==> config.mk <==
export PLATFORM = asap7
export DESIGN_NAME = stream_tx
export DESIGN_NICKNAME = d
export VERILOG_FILES = /design/src/rtl/stream_tx.sv
export SDC_FILE = /design/constraint.sdc
export NUM_CORES = 1
export LEC_CHECK = 0
export BUFFER_PORTS_ARGS = -buffer_cell BUFx4_ASAP7_75t_R
export CAP_MARGIN = 10
export CORE_MARGIN = 1
export CORE_UTILIZATION = 60
export CORNER = BC
export DETAILED_ROUTE_END_ITERATION = 12
export GPL_TIMING_DRIVEN = 1
export MAX_ROUTING_LAYER = M5
export PLACE_DENSITY = 0.79
export SLEW_MARGIN = 20
export SYNTH_ARGS = -nofsm -noshare
export SYNTH_HDL_FRONTEND = slang
export SYNTH_SLANG_ARGS = --single-unit
==> constraint.sdc <==
# times in ps, capacitances in fF
create_clock -name sclk -period 421 [get_ports sclk]
set_input_delay 0 -clock sclk [delete_from_list [all_inputs] [get_ports sclk]]
set_output_delay 0 -clock sclk [all_outputs]
set_load 0.5 [all_outputs]
==> src/rtl/stream_tx.sv <==
// stream_tx: AXI4-Stream master for the S2MM return path.
//
// Result words from the compute pipeline are buffered in a first-word-fall-
// through FIFO and sent as one packet of exactly tx_len beats, with tlast on
// the final beat. A one-cycle send_finish pulse follows the last handshake.
//
// Handshakes: a transfer happens on a rising sclk edge where valid and ready
// are both high; valid never depends combinationally on ready, and while
// valid is high without ready, the payload (tdata/tkeep/tlast) is held.
//
// Ports
//   sclk, s_rst_n          clock, asynchronous active-low reset
//   tx_start, tx_len       packet request and its length in beats
//   result_data/vld/rdy    result word input (write on vld & rdy)
//   m_axis_s2mm_*          AXI4-Stream master to the DMA
//   tx_busy                high while a packet is in SEND or DONE
//   send_finish            one-cycle pulse after the last beat
//   dbg_state_o            current FSM state, for observation
module stream_tx #(
    parameter int FIFO_AW = 4,
    parameter int LEN_W   = 16
) (
    input  logic             sclk,
    input  logic             s_rst_n,
    input  logic             tx_start,
    input  logic [LEN_W-1:0] tx_len,
    input  logic [63:0]      result_data,
    input  logic             result_vld,
    output logic             result_rdy,
    output logic [63:0]      m_axis_s2mm_tdata,
    output logic [7:0]       m_axis_s2mm_tkeep,
    output logic             m_axis_s2mm_tvalid,
    input  logic             m_axis_s2mm_tready,
    output logic             m_axis_s2mm_tlast,
    output logic             tx_busy,
    output logic             send_finish,
    output logic [1:0]       dbg_state_o
);

    localparam int DEPTH = 1 << FIFO_AW;
    localparam logic [FIFO_AW:0] FULL_CNT = (FIFO_AW + 1)'(DEPTH);

    typedef enum logic [1:0] {
        ST_IDLE = 2'd0,
        ST_SEND = 2'd1,
        ST_DONE = 2'd2
    } state_e;

    state_e             state_q, state_d;
    logic [LEN_W-1:0]   len_q, len_d;
    logic [LEN_W-1:0]   in_cnt_q, in_cnt_d;
    logic [LEN_W-1:0]   out_cnt_q, out_cnt_d;
    logic [FIFO_AW-1:0] wr_ptr_q, wr_ptr_d;
    logic [FIFO_AW-1:0] rd_ptr_q, rd_ptr_d;
    logic [FIFO_AW:0]   fifo_cnt_q, fifo_cnt_d;
    logic [63:0]        mem_q [DEPTH];

    logic in_send;
    logic fifo_full;
    logic fifo_empty;
    logic wr_en;
    logic rd_en;
    logic last_beat;
    logic start_ok;

    assign in_send    = (state_q == ST_SEND);
    assign fifo_full  = (fifo_cnt_q == FULL_CNT);
    assign fifo_empty = (fifo_cnt_q == '0);
    // A zero-length request is dropped entirely.
    assign start_ok   = tx_start & (tx_len != '0);
    assign last_beat  = (out_cnt_q == (len_q - 1'b1));

    // Full is judged on the registered count, so a same-cycle pop never
    // opens a slot for a write.
    assign result_rdy = in_send & ~fifo_full & (in_cnt_q < len_q);
    assign wr_en      = result_vld & result_rdy;

    assign m_axis_s2mm_tvalid = in_send & ~fifo_empty;
    assign rd_en              = m_axis_s2mm_tvalid & m_axis_s2mm_tready;
    assign m_axis_s2mm_tlast  = m_axis_s2mm_tvalid & last_beat;
    assign m_axis_s2mm_tkeep  = m_axis_s2mm_tvalid ? 8'hFF : 8'h00;
    // Data is masked while invalid so it reads as zero out of reset.
    assign m_axis_s2mm_tdata  = m_axis_s2mm_tvalid ? mem_q[rd_ptr_q] : 64'd0;

    assign tx_busy     = (state_q != ST_IDLE);
    assign send_finish = (state_q == ST_DONE);
    assign dbg_state_o = state_q;

    always_comb begin
        state_d    = state_q;
        len_d      = len_q;
        in_cnt_d   = in_cnt_q;
        out_cnt_d  = out_cnt_q;
        wr_ptr_d   = wr_ptr_q;
        rd_ptr_d   = rd_ptr_q;
        fifo_cnt_d = fifo_cnt_q;

        // wr_en and rd_en can only be high in SEND.
        if (wr_en) begin
            wr_ptr_d = wr_ptr_q + 1'b1;
            in_cnt_d = in_cnt_q + 1'b1;
        end
        if (rd_en) begin
            rd_ptr_d  = rd_ptr_q + 1'b1;
            out_cnt_d = out_cnt_q + 1'b1;
        end
        case ({wr_en, rd_en})
            2'b10:   fifo_cnt_d = fifo_cnt_q + 1'b1;
            2'b01:   fifo_cnt_d = fifo_cnt_q - 1'b1;
            default: fifo_cnt_d = fifo_cnt_q;
        endcase

        case (state_q)
            ST_IDLE: begin
                if (start_ok) begin
                    state_d    = ST_SEND;
                    len_d      = tx_len;
                    in_cnt_d   = '0;
                    out_cnt_d  = '0;
                    wr_ptr_d   = '0;
                    rd_ptr_d   = '0;
                    fifo_cnt_d = '0;
                end
            end
            ST_SEND: begin
                if (rd_en && last_beat) begin
                    state_d = ST_DONE;
                end
            end
            ST_DONE: state_d = ST_IDLE;
            default: state_d = ST_IDLE;
        endcase
    end

    always_ff @(posedge sclk or negedge s_rst_n) begin
        if (!s_rst_n) begin
            state_q    <= ST_IDLE;
            len_q      <= '0;
            in_cnt_q   <= '0;
            out_cnt_q  <= '0;
            wr_ptr_q   <= '0;
            rd_ptr_q   <= '0;
            fifo_cnt_q <= '0;
        end else begin
            state_q    <= state_d;
            len_q      <= len_d;
            in_cnt_q   <= in_cnt_d;
            out_cnt_q  <= out_cnt_d;
            wr_ptr_q   <= wr_ptr_d;
            rd_ptr_q   <= rd_ptr_d;
            fifo_cnt_q <= fifo_cnt_d;
        end
    end

    // Storage needs no reset: contents are only visible behind fifo_cnt.
    always_ff @(posedge sclk) begin
        if (wr_en) begin
            mem_q[wr_ptr_q] <= result_data;
        end
    end

endmodule
==> summary.txt, run 1 <==
Timing
  • Final period utilization: a little over nine tenths
  • F_max: about 2.4 GHz
  • Slew @ Worst Pin: around 230 ps
  • Skew final: 10.89 ps
  • Crit path time final: a little over 400 ps
  • Final setup vio count: 0
  • Final hold vios: 7
  • Min Hold Slack: -5.647 ps
  • Worst slew margin: between 20% and 30%
  • Pins Over Slew Limit: 0
  • RSZ-0062 raised after global routing: false
  • Fin Setup TNS: 0 ps

Floorplan
  • Die ar.: around 1500 um2
  • Chip Width: approximately 38 um
  • Row count: approximately 130
  • Io pins: around 160
  • Core area: about 1300 um2
  • Die H: between 30 and 40 um
  • Starting Density: between 60% and 70%

Critical path
  • Crit path kind: reg2out
  • CP Capture Type: primary output
  • Worst Path Arrival: just over 400 ps
  • Crit path max fanout: around 100
  • CP required: 421 ps
  • Startpoint type of the worst setup path: register

Placed design
  • Placed Area: 785.8 um2
  • Half-perimeter wire length after placement: 11110 um
  • PortBufs: approximately 160
  • Gpl congestion: ~0.63

Layout
  • Ratio of cells with drive above 1 in the final layout: between 30% and 40%
  • Final Net Count: ~6800
  • Area grow syn2layout: 7.740%
  • FF/Latch Area: 322.5 um2
  • Fillers: approximately 6600
  • Area of the multi-input gates: roughly 380 um2
  • Final core utilization: about two thirds
  • Post-Layout Inst Area: between 800 and 900 um2
  • N_diodes: 0

Yosys
  • Synth async-reset ratio: about 5.8%
  • Sequential area share after synthesis: around two fifths
  • Cell Area, Synth: ~790 um2
  • Post-synthesis cell count: around 6400
  • Avg Cell Area, Syn: between 0.1 and 0.15 um2
  • Cell variety after synth: 47
  • Ys flop type: DFFHQNx1
  • Synth Register Bits: between 1000 and 1500
  • YS warnings: 1

Detailed routing
  • Number of vias per cell: between 8 and 9
  • Routed Antenna Nets: 0
  • WL/cell: ~2.9 um
  • Final wirelength: 20450 um
  • Initial drt markers: ~1700
  • DR vias: about 61000
  • Drt pass-1 iters: 5
  • Drc violations: 0

Clocking
  • Clock tree buffer depth: 3
  • CTS tree: done
  • Clk sinks: between 1000 and 1500
  • Later-pin clock latency in the skew report: just under 90 ps
  • Htree depth: 2
  • Total CTS buffers: 55
  • Clk pin slew, worst setup/hold paths: between 15 and 20 ps
  • Cts repair resizes: 0
  • CTS root buffer: BUFx8

Power
  • Maximum VDD drop: between 9 and 10 mV
  • Switching pwr: 8010 uW
  • Combinational share of power: about half
  • Clock power frac: about an eighth
  • Switching share of power: between 30% and 40%
  • Int Power: ~15000 uW
  • Seq pwr share: a little under two fifths
  • Pwr/cell area: 26970 nW/um2
  • Static leakage: just over 0.5 uW

Worst hold path
  • Worst hold-check path type: in2async

Global route
  • Largest net degree at the start of global routing: about 120
  • Global-route wire length before repair: between 30000 and 40000 um
  • Vias in the first global route: about 53000
  • Grt total ovfl: 0
  • GRT Util Overall: between 20% and 30%

Flow run
  • Max_cap viols: 0

Outcome
  • Violated checks: negative hold slack
  • Outcome: finished, violations left
metrics by stage:
stage	total power (uW)	worst slack (ps)	std cells
after floorplan	17870	92.41	6504
after global placement	19490	61.70	6520
after detailed placement	19600	59.02	6520
after CTS	22640	25.36	7120
after global routing	23380	8.311	7123
final	22830	7.259	7123
sequential cells by signal, summed over array words and instances, names as in the netlist:
| signal | cells |
|---|---|
| dbg_state_o | 2 |
| fifo_cnt_q | 5 |
| in_cnt_q | 16 |
| len_q | 16 |
| mem_q | 1024 |
| out_cnt_q | 16 |
| rd_ptr_q | 4 |
| wr_ptr_q | 4 |
per-layer routing:
metal | track usage (%) | vias up | routed length, um
M7 | - | - | 0
M6 | - | 0 | 0
M5 | 1.815 | 0 | 334
M4 | 3.107 | 333 | 3157
M3 | 34.29 | 5281 | 10070
M2 | 40.51 | 33120 | 6886
M1 | - | 22210 | -
power groups by stage:
stage               Sequential [uW]  Combinational (uW)  Clock, uW
floorplan                      8580                9290          0
global placement               8700               10800          0
detailed placement             8720               10900          0
CTS                            8580               11100       2910
global route                   8660               11700       3010
finish                         8570               11300       2920
cell type report:
type	instances	area share, %
well taps	333	1.147
tie cells	63	0.3255
clock inverters	12	0.2153
flip-flops and latches	1087	38.10
inverters	859	4.449
multi-input cells	3865	44.81
clock buffers	86	2.601
repair buffers	818	8.354
cell usage after synthesis, types with 13 or more instances:
master	number	area share (%)
BUFx3	89	0.99
NOR2x1	49	0.55
AOI21x1	209	3.1
INVx1	859	4.8
OR3x1	618	6.9
BUFx2	533	4.9
OA21x2	584	7.6
DFFASRHQNx1	63	3.0
AO21x1	682	7.6
XOR2x2	14	0.29
AND3x1	379	4.2
XNOR2x2	15	0.31
OAI21x1	85	1.3
OR4x1	13	0.17
AND2x2	100	1.1
DFFHQNx1	1024	38
OA211x2	520	7.7
NAND2x1	506	5.6
critical path, cell delays in order, from the launching register on:
cell,delay (ps)
DFFASRHQNx1,52
BUFx3,28
BUFx6f,37
OA211x2,67
OR3x1,21
OA211x2,28
OA21x2,20
BUFx4,19
layout by cell type (no fill, tap or decap), types with 10 or more instances in the layout:
cell / count
BUFx12: 10
BUFx4: 163
AO21x1: 682
INVx1: 855
XNOR2x2: 15
BUFx2: 513
BUFx6f: 64
OA21x2: 584
AOI21x1: 209
OAI21x1: 85
NOR2x1: 45
DFFHQNx1: 1024
OA211x2: 520
XOR2x2: 14
TIEHIx1: 63
OR3x1: 618
DFFASRHQNx1: 63
OR4x1: 10
AND2x2: 97
BUFx16f: 51
AND3x1: 379
BUFx3: 89
NAND2x1: 499
worst paths after layout:
path / cells past startpoint / startpoint / slack [ps] / endpoint
max: 7 / rd_ptr_q[1] / 7 / m_axis_s2mm_tdata[36]
min: 5 / s_rst_n / -6 / out_cnt_q[2]
max reg2reg: 9 / len_q[14] / 42 / mem_q[7][54]
min reg2reg: 2 / mem_q[0][3] / 45 / mem_q[0][3]
max in group asynchronous: 5 / s_rst_n / 365 / in_cnt_q[7]
min in group sclk: 7 / result_data[63] / 7 / mem_q[0][63]
cell families (layout without fill, tap and decap cells):
kind of cell             Yosys count  in the layout  share of synthesized area, %
AO/OA/AOI/OAI                   2115           2115                         28.08
XOR/XNOR                          30             30                        0.6142
adder cells (fa/ha/maj)            3              3                       0.05938
buffers and inverters           1489           1775                         10.84
flip-flops                      1087           1087                         41.05
other                              1             63                      0.005567
AND/OR/NAND/NOR                 1717           1717                         19.35
repair_timing:
| action | 4_1_cts | 5_1_grt |
|---|---|---|
| gates cloned | 0 | 0 |
| hold endpoints to repair | 1123 | 0 |
| setup buffers | 1 | 3 |
| endpoints found under the setup margin | 7 | 2 |
| hold buffers | 501 | 0 |
Power figures use the tool's default switching activity.
==> run 2, diff against run 1 <==
==> constraint.sdc (replaced) <==
# times in ps, capacitances in fF
create_clock -name sclk -period 421 [get_ports sclk]
set_input_delay 0 -clock sclk [delete_from_list [all_inputs] [get_ports sclk]]
set_output_delay 0 -clock sclk [all_outputs]
set_load 5 [all_outputs]
==> summary.txt, run 2 (synthesis gave the netlist of run 1 again) <==
Placed design
  • Gpl congestion: 0.6156
  • Placed Area: roughly 790 um2
  • Half-perimeter wire length after placement: 10920 um
  • PortBufs: 163
  • Pre-CTS setup slack: about 53 ps

Critical path
  • Critical path buffers and inverters: 4
  • Crit path kind: reg2out
  • CP max stage cell: OA211x2
  • CP Capture Type: primary output
  • Max incr delay on CP: between 60 and 70 ps
  • Worst path most repeated cell: BUFx6f
  • CP required: ~420 ps
  • R2R Setup Slk: around 26 ps
  • Worst Path Arrival: approximately 430 ps
  • Cells along the critical path: BUFx6f > BUFx6f > BUFx6f > OA211x2 > OR3x1 > OA211x2 > OA21x2 > BUFx4
  • Startpoint type of the worst setup path: register
  • Crit path max fanout: 99
  • CP delay by family, top: compound AO/OA/AOI/OAI gates

Layout
  • N_diodes: 0
  • Post-Layout Inst Area: between 800 and 900 um2
  • Largest register by flop count: mem_q
  • FF/Latch Area: around 320 um2
  • Final Net Count: 6829
  • Area of the multi-input gates: roughly 380 um2
  • Area grow syn2layout: 8.169%
  • Most frequent cells in the layout: DFFHQNx1, INVx1, AO21x1, OR3x1, OA21x2
  • Ratio of cells with drive above 1 in the final layout: around 33%
  • Leading cell type in the layout, fill and taps excluded: DFFHQNx1
  • Fillers: between 6000 and 7000
  • Largest register FFs: 1024
  • Final core utilization: roughly 66%

Outcome
  • Outcome: finished, violations left
  • Violated checks: negative setup slack

Power
  • Maximum VDD drop: between 9 and 10 mV
  • Seq pwr share: 36.4%
  • Static leakage: 0.5186 uW
  • Combinational share of power: 50.6%
  • Clock power frac: 13.0%
  • Int Power: around 15000 uW
  • Pwr/cell area: roughly 28000 nW/um2
  • Switching pwr: 8487 uW
  • Switching share of power: 36.11%

Clocking
  • Total CTS buffers: 55
  • Clk sinks: between 1000 and 1500
  • Htree depth: 2
  • Later-pin clock latency in the skew report: roughly 90 ps
  • CTS root buffer: BUFx8
  • Clk pin slew, worst setup/hold paths: 15 ps
  • CTS tree: done
  • Clock tree buffer depth: 3

Timing
  • Slew @ Worst Pin: 250.5 ps
  • Final hold vios: 0
  • Worst slew margin: around 22%
  • Min Hold Slack: approximately 0.047 ps
  • F_max: 2.347 GHz
  • Fin Setup TNS: -12.59 ps
  • Skew final: between 10 and 15 ps
  • Crit path time final: approximately 430 ps
  • RSZ-0062 raised after global routing: false
  • Final period utilization: 101.2%
  • Final setup vio count: 5
  • Pins Over Slew Limit: 0
  • Setup ws final: -5.028 ps

Floorplan
  • Chip Width: ~38 um
  • Starting Density: between 60% and 70%
  • Row count: 133
  • Io pins: between 150 and 200
  • Die ar.: 1458 um2
  • Die H: 38.19 um
  • Core area: approximately 1300 um2

Detailed routing
  • Routed Antenna Nets: 0
  • Number of vias per cell: between 8 and 9
  • Drt pass-1 iters: 8
  • Drc violations: 0
  • WL/cell: about 2.8 um
  • DR vias: approximately 61000
  • Initial drt markers: between 1500 and 2000
  • Final wirelength: ~20000 um

Global route
  • Largest net degree at the start of global routing: between 200 and 250
  • Vias in the first global route: ~54000
  • GRT Util Overall: around a fifth
  • Grt total ovfl: 0
  • Global-route wire length before repair: 30020 um

Worst hold path
  • Worst hold-check path type: in2async

Flow run
  • Max_cap viols: 0
-- run 2: changes by cell type in the layout (fill, tap and decap cells not counted), moves of 2 or more --
cell	previous run	this run
BUFx12	10	7
BUFx3	89	73
BUFx6f	64	66
INVx6	2	0
INVx3	9	5
BUFx8	5	7
INVx5	0	2
BUFx4f	6	12
BUFx24	3	12
-- run 2: per-stage QoR --
step                      std cells  total power (uW)
after floorplan                6504             18390
after global placement         6512             20050
after detailed placement       6512             20150
after CTS                      7118             23320
after global routing           7123             24050
final                          7123             23510
-- run 2: power by group through the flow --
| stage | Sequential [uW] | Clock, uW | Combinational [uW] |
|---|---|---|---|
| 6_report | 8570 | 3050 | 11900 |
| 5_1_grt | 8660 | 3130 | 12300 |
| 4_1_cts | 8580 | 3030 | 11700 |
| 3_5_place_dp | 8710 | 0 | 11400 |
| 3_3_place_gp | 8700 | 0 | 11300 |
| 2_1_floorplan | 8580 | 0 | 9810 |
-- run 2: timing repair --
| action | CTS | global route |
|---|---|---|
| endpoints found under the hold margin | 1124 | 0 |
| hold buffers | 502 | 0 |
| setup endpoints to repair | 0 | 31 |
| resized for setup | 0 | 4 |
| setup buffers | 0 | 3 |
-- run 2: final timing paths --
check                                   start                    end  cells past startpoint
max                               rd_ptr_q[0]  m_axis_s2mm_tdata[30]                      8
min                                   s_rst_n           out_cnt_q[4]                      5
max reg2reg                         len_q[14]           mem_q[1][38]                     10
min reg2reg                       mem_q[0][3]            mem_q[0][3]                      2
max in group asynchronous             s_rst_n            wr_ptr_q[1]                      5
min in group sclk          m_axis_s2mm_tready         dbg_state_o[1]                      8
-- run 2: cell type report --
| type | instances | share of cell area, % |
|---|---|---|
| Multi-Input combinational cell | 3865 | 44.63 |
| Sequential cell | 1087 | 37.95 |
| Timing Repair Buffer | 812 | 8.525 |
| Inverter | 859 | 4.431 |
| Clock buffer | 94 | 2.829 |
| Tap cell | 333 | 1.143 |
| Tie cell | 63 | 0.3242 |
| Clock inverter | 10 | 0.1681 |
-- run 2: routing by layer --
layer  track usage [%]  vias up  routed length [um]  share of wire, %
M1                   -    22200                   -                 -
M2               39.36    33550                6821                34
M3               34.10     5242               10070                50
M4               3.101      346                2993                15
M5               1.938        0                 348               1.7
M6                   -        0                   0                 0
M7                   -        -                   0                 0
-- run 2: worst register-to-register path: stages (launching register included) --
cell and delay, ps:
DFFASRHQNx1 66, XOR2x2 33, OR4x1 26, OR4x1 29, AO211x2 28, AND5x2 42, BUFx6f 46, BUFx6f 66
AOI21x1 14, AO21x1 15, BUFx2 13
==> run 3, diff against run 2 <==
Settings changed: CTS_BUF_LIST set to BUFx16f_ASAP7_75t_R.
==> summary.txt, run 3 (synthesis gave the netlist of run 1 again) <==
Critical path
  • Crit path from: rd_ptr_q[0]
  • Startpoint type of the worst setup path: register
  • Crit path kind: reg2out
  • R2r worst-path depth: 10
  • CP Capture Type: primary output
  • CP required: roughly 420 ps
  • Worst Path Arrival: ~410 ps
  • R2R Setup Slk: 28 ps
  • Worst R2R End: mem_q[1][38]
  • Crit path max fanout: 99
  • Worst R2R Start: len_q[14]

Layout
  • Fillers: 6603
  • Ratio of cells with drive above 1 in the final layout: a little under a third
  • Largest register FFs: slightly above 1000
  • Final core utilization: between 60% and 70%
  • Final Net Count: approximately 6700
  • N_diodes: 0
  • Largest register by flop count: mem_q
  • Area grow syn2layout: 7.065%
  • Most frequent cells in the layout: DFFHQNx1, INVx1, AO21x1, OR3x1, OA21x2
  • Leading cell type in the layout, fill and taps excluded: DFFHQNx1
  • Post-Layout Inst Area: approximately 840 um2

Outcome
  • Outcome: complete, no violations

Timing
  • Crit path time final: slightly above 400 ps
  • RSZ-0062 raised after global routing: false
  • F_max: 2.431 GHz
  • Pins Over Slew Limit: 0
  • Fin Setup TNS: 0 ps
  • Final setup vio count: 0
  • Worst slew margin: 21.91%
  • Skew final: 10.93 ps
  • Slew @ Worst Pin: around 250 ps
  • Final hold vios: 0
  • Final period utilization: 97.70%

Detailed routing
  • WL/cell: about 2.9 um
  • Drc violations: 0
  • Drt pass-1 iters: 6
  • Initial drt markers: around 1600
  • Final wirelength: around 20000 um
  • DR vias: 60400
  • Number of vias per cell: about 8.6
  • Routed Antenna Nets: 0

Clocking
  • Clk pin slew, worst setup/hold paths: about 15 ps
  • CTS tree: done
  • CTS root buffer: BUFx16f
  • Clock tree buffer depth: 3
  • Clk sinks: between 1000 and 1500
  • Htree depth: 2
  • Later-pin clock latency in the skew report: between 70 and 80 ps
  • Total CTS buffers: 55

Floorplan
  • Chip Width: roughly 38 um
  • Starting Density: around three fifths
  • Die H: 38.19 um
  • Die ar.: 1458 um2
  • Core area: 1297 um2
  • Io pins: 164
  • Row count: 133

Placed design
  • Half-perimeter wire length after placement: ~11000 um
  • PortBufs: 163
  • Gpl congestion: between 0.6 and 0.7
  • Placed Area: between 700 and 800 um2

Global route
  • GRT Util Overall: between 20% and 30%
  • Global-route wire length before repair: 29800 um
  • Vias in the first global route: ~53000
  • Grt total ovfl: 0
  • Largest net degree at the start of global routing: 205

Power
  • Static leakage: around 0.5 uW
  • Pwr/cell area: around 28000 nW/um2
  • Final total power: 23250 uW
  • Maximum VDD drop: 9.973 mV

Worst hold path
  • Worst hold-check path type: in2async

Flow run
  • Max_cap viols: 0
run 3: changes by cell type in the layout (fill, tap and decap cells not counted), sizes merged:
cell,previous run,this run
INV,867,899
BUF,906,791
run 3: worst max-delay path: stages (launching register included):
cell         delay, ps
DFFASRHQNx1         43
BUFx6f              19
BUFx6f              18
BUFx6f              27
OA211x2             59
OR3x1               21
OA211x2             28
OA21x2              21
BUFx4               24
run 3: worst max-delay path by stage:
stage,to,slack [ps],depth (start not counted)
6_report,m_axis_s2mm_tdata[19],10,8
2_1_floorplan,fifo_cnt_q[4],92,11
3_3_place_gp,mem_q[14][62],54,8
3_5_place_dp,mem_q[2][29],53,8
4_1_cts,m_axis_s2mm_tdata[0],15,7
5_1_grt,m_axis_s2mm_tdata[0],6,7
run 3: layout make-up:
class / count / area, um2 / share of cell area [%]
Clock buffer: 62 / 19.89 / 2.364
Clock inverter: 42 / 3.106 / 0.3692
Inverter: 859 / 37.66 / 4.477
Multi-Input combinational cell: 3865 / 379.3 / 45.09
Sequential cell: 1087 / 322.5 / 38.34
Tap cell: 333 / 9.710 / 1.154
Tie cell: 63 / 2.756 / 0.3276
Timing Repair Buffer: 729 / 66.25 / 7.876
run 3: power breakdown:
group | switching, uW | internal, uW | total [uW]
Clock | 1440 | 1390 | 2830
Sequential | 1190 | 7390 | 8570
Combinational | 5860 | 5990 | 11800
Total | 8490 | 14800 | 23200
run 3: repair_timing:
| item | in CTS | in global routing |
|---|---|---|
| hold endpoints to repair | 1119 | 0 |
| hold buffers | 419 | 0 |
| resized for setup | 0 | 1 |
| endpoints found under the setup margin | 0 | 8 |
| setup buffers | 0 | 3 |
run 3: layer usage:
layer | global-route usage [%] | routed length, um
M7 | - | 0
M6 | - | 0
M5 | 1.783 | 330
M4 | 3.112 | 3030
M3 | 33.89 | 9959
M2 | 39.18 | 6743
run 3: stage by stage:
step                      hold slack, ps  setup slack (ps)  cells
after floorplan                   -16.90             92.41   6504
after global placement             21.35             54.35   6512
after detailed placement           21.64             53.03   6512
after CTS                         0.2091             14.88   7035
after global routing               4.520             5.811   7040
final                              6.481             9.691   7040
